## src/rtl/npc_pkg.sv

```systemverilog
// Shared constants and the next-PC source encoding for the MIPS next-PC path.
package npc_pkg;

   localparam int PC_W    = 32;
   localparam int IMM16_W = 16;
   localparam int IMM26_W = 26;

   localparam logic [PC_W-1:0] PC_INC      = 32'd4;
   localparam logic [PC_W-1:0] RESET_PC_DEF = 32'h0000_0000;

   typedef enum logic [1:0] {
      NPC_SEQ    = 2'd0,
      NPC_BRANCH = 2'd1,
      NPC_JUMP   = 2'd2
   } npc_src_e;

endpackage : npc_pkg

```

## src/rtl/npc_target_gen.sv

```systemverilog
// Combinational generation of the three candidate next-PC byte addresses.
module npc_target_gen
   import npc_pkg::*;
#(
   parameter int IM_AW = 10
) (
   input  logic [IM_AW-1:0]   im_addr_i,
   input  logic [IMM16_W-1:0] imm16_i,
   input  logic [IMM26_W-1:0] imm26_i,
   output logic [PC_W-1:0]    pc_plus4_o,
   output logic [PC_W-1:0]    br_tgt_o,
   output logic [PC_W-1:0]    j_tgt_o
);

   logic [PC_W-1:0] pcCur;
   logic [PC_W-1:0] brOffset;

   // Full 32-bit arithmetic: the top IM word wraps into bit IM_AW+2, not to zero.
   assign pcCur      = {{(PC_W-IM_AW-2){1'b0}}, im_addr_i, 2'b00};
   assign pc_plus4_o = pcCur + PC_INC;

   assign brOffset = {{(PC_W-IMM16_W-2){imm16_i[IMM16_W-1]}}, imm16_i, 2'b00};
   assign br_tgt_o = pc_plus4_o + brOffset;

   assign j_tgt_o  = {pc_plus4_o[PC_W-1:PC_W-4], imm26_i, 2'b00};

endmodule : npc_target_gen

```

## src/rtl/next_pc_calculator.sv

```systemverilog
// Selects sequential, BEQ or jump target and registers it as the next PC.
module next_pc_calculator
   import npc_pkg::*;
#(
   parameter int              IM_AW    = 10,
   parameter logic [PC_W-1:0] RESET_PC = RESET_PC_DEF
) (
   input  logic                clk,
   input  logic                rst_n,
   input  logic [IMM16_W-1:0]  npc_in_imm16,
   input  logic [IMM26_W-1:0]  npc_in_imm26,
   input  logic [IM_AW-1:0]    im_out_addr,
   input  logic                npc_sel,
   input  logic                alu_zero,
   input  logic                isJump,
   output logic [PC_W-1:0]     npc_out_addr
);

   logic [PC_W-1:0] pcPlus4;
   logic [PC_W-1:0] brTgt;
   logic [PC_W-1:0] jTgt;
   npc_src_e        npcSrc;
   logic [PC_W-1:0] npc_d;
   logic [PC_W-1:0] npc_q;

   npc_target_gen #(
      .IM_AW(IM_AW)
   ) u_target_gen (
      .im_addr_i (im_out_addr),
      .imm16_i   (npc_in_imm16),
      .imm26_i   (npc_in_imm26),
      .pc_plus4_o(pcPlus4),
      .br_tgt_o  (brTgt),
      .j_tgt_o   (jTgt)
   );

   // Jump outranks a simultaneously taken branch.
   always_comb begin
      npcSrc = NPC_SEQ;
      if (isJump) begin
         npcSrc = NPC_JUMP;
      end else if (npc_sel && alu_zero) begin
         npcSrc = NPC_BRANCH;
      end
   end

   always_comb begin
      npc_d = pcPlus4;
      case (npcSrc)
         NPC_JUMP:   npc_d = jTgt;
         NPC_BRANCH: npc_d = brTgt;
         default:    npc_d = pcPlus4;
      endcase
   end

   always_ff @(posedge clk or negedge rst_n) begin
      if (!rst_n) begin
         npc_q <= RESET_PC;
      end else begin
         npc_q <= npc_d;
      end
   end

   assign npc_out_addr = npc_q;

endmodule : next_pc_calculator

```

## config.mk

```make
export PLATFORM = asap7
export DESIGN_NAME = next_pc_calculator
export DESIGN_NICKNAME = d
export VERILOG_FILES = /design/src/rtl/npc_pkg.sv /design/src/rtl/npc_target_gen.sv /design/src/rtl/next_pc_calculator.sv
export SDC_FILE = /design/constraint.sdc
export NUM_CORES = 1
export LEC_CHECK = 0
export ABC_CLOCK_PERIOD_IN_PS = 414
export BUFFER_PORTS_ARGS = -buffer_cell BUFx2_ASAP7_75t_R
export CAP_MARGIN = 0
export CORE_MARGIN = 3
export CORE_UTILIZATION = 53
export CORNER = TC
export DETAILED_ROUTE_END_ITERATION = 8
export PLACE_DENSITY = 0.9
export SLEW_MARGIN = 20
export SYNTH_ARGS = -nofsm -noshare
export SYNTH_HDL_FRONTEND = slang
export SYNTH_SLANG_ARGS = --single-unit
```

## constraint.sdc

```tcl
# times in ps, capacitances in fF
create_clock -name clk -period 414 [get_ports clk]
set_input_delay 41.4 -clock clk [delete_from_list [all_inputs] [get_ports clk]]
set_output_delay 41.4 -clock clk [all_outputs]
set_load 1 [all_outputs]
```

==> results.ini, run 1 <==
[status]
status=finished, final reports clean

[timing]
final.setup.worst_slack_ps=64.4
worst_pin_slew_ps=113
max_slew_margin_pct=64.7
max_freq_mhz=2860
rsz0062_at_grt=no
hold_viol_final=0
period_share_pct=84.5
finalCriticalPeriod_ps=350
slew_violations=0
whs_ps=2.12
setup_viol=0
setup_tns_ps=0

[worst_setup_path]
crit_path_start_kind=primary input
cp-end-kind=register
cp_slowest_cell=XNOR2x2
path_buf_inv=2
cp_max_fo=9
crit_path_cell_trace=BUFx2 -> NAND2x1 -> XNOR2x2 -> FAx1 -> INVx1 -> MAJx3 -> MAJx3 -> OA211x2 -> OA211x2 -> XOR2x2 -> AO22x1
critical_path_arrival_ps=385
required_ps=449
critical_path.top_delay_family=adder cells
setup.worst_path.class=primary input to register
cp_slowest_stage_delay_ps=45

[final_layout]
multi_input_area_um2=20.7
nNetsFinal=430
largest_reg_flops=27
num_antenna_cells=0
syn2layout_area_growth_pct=24.0
fin_area_um2=43.0
final_util_pct=68.3
instances_no_fill=429
final-seq-area_um2=10.2
drive_gt1_share_pct=52.8
n_fill_cell=350

[global_route]
grtUsageTotal_pct=4.94
grt_start_max_net_pins=29
grt_overflow=0
grt_first_pass_wirelength_um=1260
grt_pass1_vias=2578

[route]
wl_um=846
drcViolationCount=0
viasPerCell=6.32
final_antenna_net_count=0
drt_first_pass_iters=4
first_iter_violations=91
vias=2711
wl_per_cell_um=1.97

[power_and_ir_drop]
p_total_mw=0.185
p_per_area_nw_per_um2=4310
leakagePower_nw=29.9
vdd_drop_max_mv=1.26

[yosys]
syn-cell-area_um2=34.7
synth.distinct_cells=43
synthTopCellsByArea=DFFASRHQNx1 29%, XOR2x2 7.9%, XNOR2x2 5.5%
synth_top_area_cell=DFFASRHQNx1
yosysWarningCount=1
avgSynthCellArea_um2=0.132
synth.ff_latch_count=27
yosysSeqAreaShare_pct=29.5
yosysTopAreaCellShare_pct=29.5
syn_inst=262

[clock_network]
cts_sinks=27
cts_tree=built
ctsLongestPathBuffers=2
root_buffer=BUFx2
cts_setup_buffers=0
path_clk_slew_ps=46
cts_resized=0
h-tree-depth=1
cts_buffers=3

[floorplanning]
start_util_pct=55.1
die_y_um=14.1
dieArea_um2=199
rows=29
ioPinCount=89
core_area_um2=63.0
die_w_um=14.1

[placed_design]
placed_cell_area_um2=42.0
pre_cts_ws_ps=5.60
dp_hpwl_um=741
gp_congestion=0.512
dp.cells=415
port_buffers=86

[flow_run]
max_cap_violations=0

[hold_path]
hp-class=primary input to register
min_path_cells=2
worstHoldEndpoint=npc_out_addr[17]$_DFF_PN0_
hp-start=npc_in_imm26[15]

[layout make-up]
class | instances | share of cell area (%)
clock inverter | 1 | 0.203
clock buffer | 3 | 0.508
sequential | 27 | 23.8
tap | 58 | 3.93
inverter | 38 | 3.86
tie | 29 | 2.95
timing repair buffer | 98 | 16.7
multi-input combinational | 175 | 48.1
[layer usage]
metal	share of wire (%)	global-route usage (%)	up-vias	wire length [um]
M7	0	0	-	0
M4	17	3.29	51	140
M6	0	0	0	0
M5	12	3.56	0	103
M3	40	8.50	180	339
M1	-	-	1092	-
M2	31	9.24	1388	263
[worst max-delay path by stage]
stage,from,to,slack (ps),cells past startpoint
2_1_floorplan,im_out_addr[0],npc_out_addr[15]$_DFF_PN0_,24,12
3_3_place_gp,im_out_addr[0],npc_out_addr[15]$_DFF_PN0_,12,11
3_5_place_dp,im_out_addr[0],npc_out_addr[15]$_DFF_PN0_,6,11
4_1_cts,im_out_addr[0],npc_out_addr[15]$_DFF_PN0_,63,11
5_1_grt,im_out_addr[0],npc_out_addr[15]$_DFF_PN0_,54,11
6_report,im_out_addr[0],npc_out_addr[15]$_DFF_PN0_,64,11
[synthesized netlist by cell type]
master       instances
NOR2x1               4
OR2x4                2
AND3x1              12
OR5x1                1
XOR2x2              17
OR3x1                8
BUFx6f               3
AO222x2              4
BUFx3                4
AOI211x1             4
AND2x2              15
NOR2x2               1
AND4x2               3
AO32x1               2
OR4x1                6
OA221x2              1
XNOR2x2             12
AOI21x1              1
INVx1               38
MAJx2                3
OR2x2                5
AO21x2               9
MAJx3                2
AO21x1              13
AND2x4               1
NAND2x1              5
AO22x1               9
OA211x2              9
AO32x2               1
DFFASRHQNx1         27
AND5x2               1
AND4x1              10
XOR2x1               1
OA21x2               7
AND3x2               1
BUFx8                3
FAx1                 1
AO221x1              1
TIELOx1              1
AND5x1               2
NAND3x1              1
TIEHIx1              1
BUFx2               10
[power breakdown]
group / switching (mW) / total, mW / internal, mW
Clock: 0.0235 / 0.0323 / 0.00880
Sequential: 0.00182 / 0.0663 / 0.0644
Combinational: 0.0387 / 0.0866 / 0.0479
Total: 0.0640 / 0.185 / 0.121
[placed cells by master, fill, tap and decap left out, types with 2 or more instances in the layout]
cell and n:
AOI211x1 4, AO21x1 13, OA211x2 9, OR4x1 6
NAND2x1 5, TIELOx1 2, MAJx2 3, MAJx3 2
AO222x2 4, DFFASRHQNx1 27, XNOR2x2 12, AO21x2 9
AND3x1 12, XOR2x2 17, AND4x2 3, TIEHIx1 27
BUFx3 2, AO32x1 2, AND5x1 2, OR3x1 8
NOR2x1 4, AND4x1 10, OR2x2 5, INVx1 38
BUFx2 99, AND2x2 15, OA21x2 7, OR2x4 2
AO22x1 9
[timing repair]
action / in CTS / in global routing
hold endpoints to repair: 1 / 14
hold buffers: 1 / 9
setup endpoints to repair: 0 / 0
[cell families (layout without fill, tap and decap cells)]
| family | Yosys count | after routing | share of synthesized area, % |
|---|---|---|---|
| simple gates | 78 | 78 | 22.2 |
| compound gates | 61 | 61 | 20.9 |
| buf+inv | 58 | 140 | 10.7 |
| xor+xnor | 30 | 30 | 13.9 |
| flops | 27 | 27 | 29.5 |
| fa+ha+maj | 6 | 6 | 2.56 |
| other cells | 2 | 29 | 0.252 |
(Power assumes the default switching activity.)
==> run 2: changes to the inputs <==
--- a/config.mk
+++ b/config.mk
@@ -5,7 +5,7 @@
 export SDC_FILE = /design/constraint.sdc
 export NUM_CORES = 1
 export LEC_CHECK = 0
-export ABC_CLOCK_PERIOD_IN_PS = 414
+export ABC_CLOCK_PERIOD_IN_PS = 330
 export BUFFER_PORTS_ARGS = -buffer_cell BUFx2_ASAP7_75t_R
 export CAP_MARGIN = 0
 export CORE_MARGIN = 3
==> constraint.sdc (replaced) <==
# times in ps, capacitances in fF
create_clock -name clk -period 330 [get_ports clk]
set_input_delay 33 -clock clk [delete_from_list [all_inputs] [get_ports clk]]
set_output_delay 33 -clock clk [all_outputs]
set_load 1 [all_outputs]
==> results.ini, run 2 (synthesis gave the netlist of run 1 again) <==
[status]
status=finished, final reports clean

[worst_setup_path]
cp_slowest_cell=XNOR2x2
cp_max_fo=4  ; -5
crit_path_cell_trace=BUFx2 -> NAND2x1 -> XNOR2x2 -> FAx1 -> INVx1 -> MAJx3 -> MAJx3 -> OA211x2 -> OA211x2 -> XOR2x2 -> AO22x1
crit_start=im_out_addr[0]
setup.worst_path.class=primary input to register
required_ps=363  ; -86 ps
cp-end-kind=register
crit_path_start_kind=primary input
critical_path_arrival_ps=359  ; -26 ps
cp_slowest_stage_delay_ps=43  ; -2 ps

[power_and_ir_drop]
pwr-share-seq_pct=32.4  ; -3.4 points
switching_power_mw=0.0822  ; +28%
p_clk_share_pct=19.3  ; +1.9 points
combPwrFrac_pct=48.3  ; +1.5 points
leakagePower_nw=34.8  ; +16%
netSwitchingFraction_pct=32.0  ; -2.6 points
p_per_area_nw_per_um2=5490  ; +27%
intPower_mw=0.175  ; +44%
p_total_mw=0.257  ; +39%
vdd_drop_max_mv=1.44  ; +14%

[floorplanning]
die_w_um=14.1  ; unchanged
dieArea_um2=199  ; unchanged
die_y_um=14.1  ; unchanged
start_util_pct=55.1  ; unchanged
ioPinCount=89  ; unchanged
core_area_um2=63.0  ; unchanged
rows=29  ; unchanged

[clock_network]
root_buffer=BUFx2
cts_sinks=27  ; unchanged
h-tree-depth=1  ; unchanged
ctsLongestPathBuffers=2  ; unchanged
cts_tree=built
cts_setup_buffers=0  ; unchanged
path_clk_slew_ps=44  ; -3 ps
cts_buffers=3  ; unchanged

[route]
m2Wirelength_um=275  ; +4.6%
m4_length_um=125  ; -11%
drt_first_pass_iters=4  ; unchanged
top_layer_used=M5
drcViolationCount=0  ; unchanged
final_antenna_net_count=0  ; unchanged
first_iter_violations=74  ; -19%
vias=2894  ; +6.8%
wl_um=910  ; +7.6%
viasPerCell=6.13  ; -3.0%
wl_per_cell_um=1.93  ; -2.2%
wl_m3_um=406  ; +20%

[timing]
slew_violations=0  ; unchanged
period_share_pct=98.7
setup_tns_ps=0  ; unchanged
worst_pin_slew_ps=112  ; -0.864 ps
whs_ps=3.96  ; +1.85 ps
max_slew_margin_pct=65.0  ; +0.27 points
hold_viol_final=0  ; unchanged
rsz0062_at_grt=no
finalCriticalPeriod_ps=326
max_freq_mhz=3070
setup_viol=0  ; unchanged

[placed_design]
dp.cells=451  ; +8.7%
port_buffers=86  ; unchanged
dp_hpwl_um=797  ; +7.6%
gp_congestion=0.526  ; +2.8%

[global_route]
grtUsageTotal_pct=5.37  ; +0.43 points
grt_overflow=0  ; unchanged
grt_pass1_vias=2922  ; +13%
grt_first_pass_wirelength_um=1380  ; +9.1%
grt_start_max_net_pins=28  ; -3.4%

[final_layout]
syn2layout_area_growth_pct=35.0
drive_gt1_share_pct=57.7  ; +4.9 points
final_cell_mix=106 x BUFx2, 38 x INVx1, 37 x BUFx3, 27 x DFFASRHQNx1, 27 x TIEHIx1
instances_no_fill=472  ; +10%
num_antenna_cells=0  ; unchanged
nNetsFinal=473  ; +10%
largest_reg_flops=27  ; unchanged
final_common_cell=BUFx2

[hold_path]
hp-start=npc_in_imm26[5]
hp-class=primary input to register

[flow_run]
max_cap_violations=0  ; unchanged

==> run 2: changes by cell type in the layout (fill, tap and decap cells not counted), sizes merged <==
| cell | previous run | this run |
|---|---|---|
| INV | 39 | 38 |
| BUF | 101 | 145 |
==> run 2: routing by layer <==
| layer | global-route usage (%) | up-vias |
|---|---|---|
| M2 | 9.39 | 1510 |
| M1 | - | 1178 |
| M6 | 0 | 0 |
| M7 | 0 | - |
| M4 | 2.87 | 55 |
| M3 | 10.5 | 151 |
| M5 | 3.73 | 0 |
==> run 2: final cells by class <==
| type | count | area (um2) |
|---|---|---|
| tie | 29 | 1.27 |
| fill | 306 | 16.2 |
| inverter | 38 | 1.66 |
| sequential | 27 | 10.2 |
| tap | 58 | 1.69 |
| timing repair buffer | 141 | 10.9 |
| multi-input combinational | 175 | 20.7 |
| clock buffer | 4 | 0.423 |
==> run 2: timing repair <==
action                                  CTS  global route
hold endpoints to repair                 42             1
endpoints found under the setup margin    0             1
resized for setup                         0             0
hold buffers                             16             1
==> run 2: worst max-delay path: cells and delay by family <==
kind / cells / cell delay (ps)
AO/OA/AOI/OAI: 3 / 100
XOR/XNOR: 2 / 76
adder cells (fa/ha/maj): 3 / 95
buffers and inverters: 2 / 33
AND/OR/NAND/NOR: 1 / 20
==> run 2: path summary, 6_finish.rpt <==
kind / cells after the start / slack, ps / to
worst max-delay path: 11 / 4 / npc_out_addr[15]$_DFF_PN0_
worst min-delay path: 2 / 4 / npc_out_addr[7]$_DFF_PN0_
max in group asynchronous: 2 / 294 / npc_out_addr[11]$_DFF_PN0_
min in group asynchronous: 2 / 6 / npc_out_addr[30]$_DFF_PN0_
==> run 2: through the flow <==
stage / utilization, % / instance area, um2 / setup slack (ps)
floorplan: - / 36.1 / -44.8
global placement: 71.7 / 45.2 / -43.8
detailed placement: 71.7 / 45.2 / -51.9
CTS: 74.2 / 46.8 / 5.22
global route: 74.4 / 46.8 / 0.0882
finish: 74.4 / 46.8 / 4.31
==> run 2: power by group through the flow <==
stage	combinational [mW]	clock [mW]	sequential (mW)
after global routing	0.130	0.0528	0.0835
after CTS	0.124	0.0499	0.0832
after floorplan	0.0806	0	0.0856
final	0.124	0.0497	0.0832
after detailed placement	0.121	0	0.0858
after global placement	0.119	0	0.0856
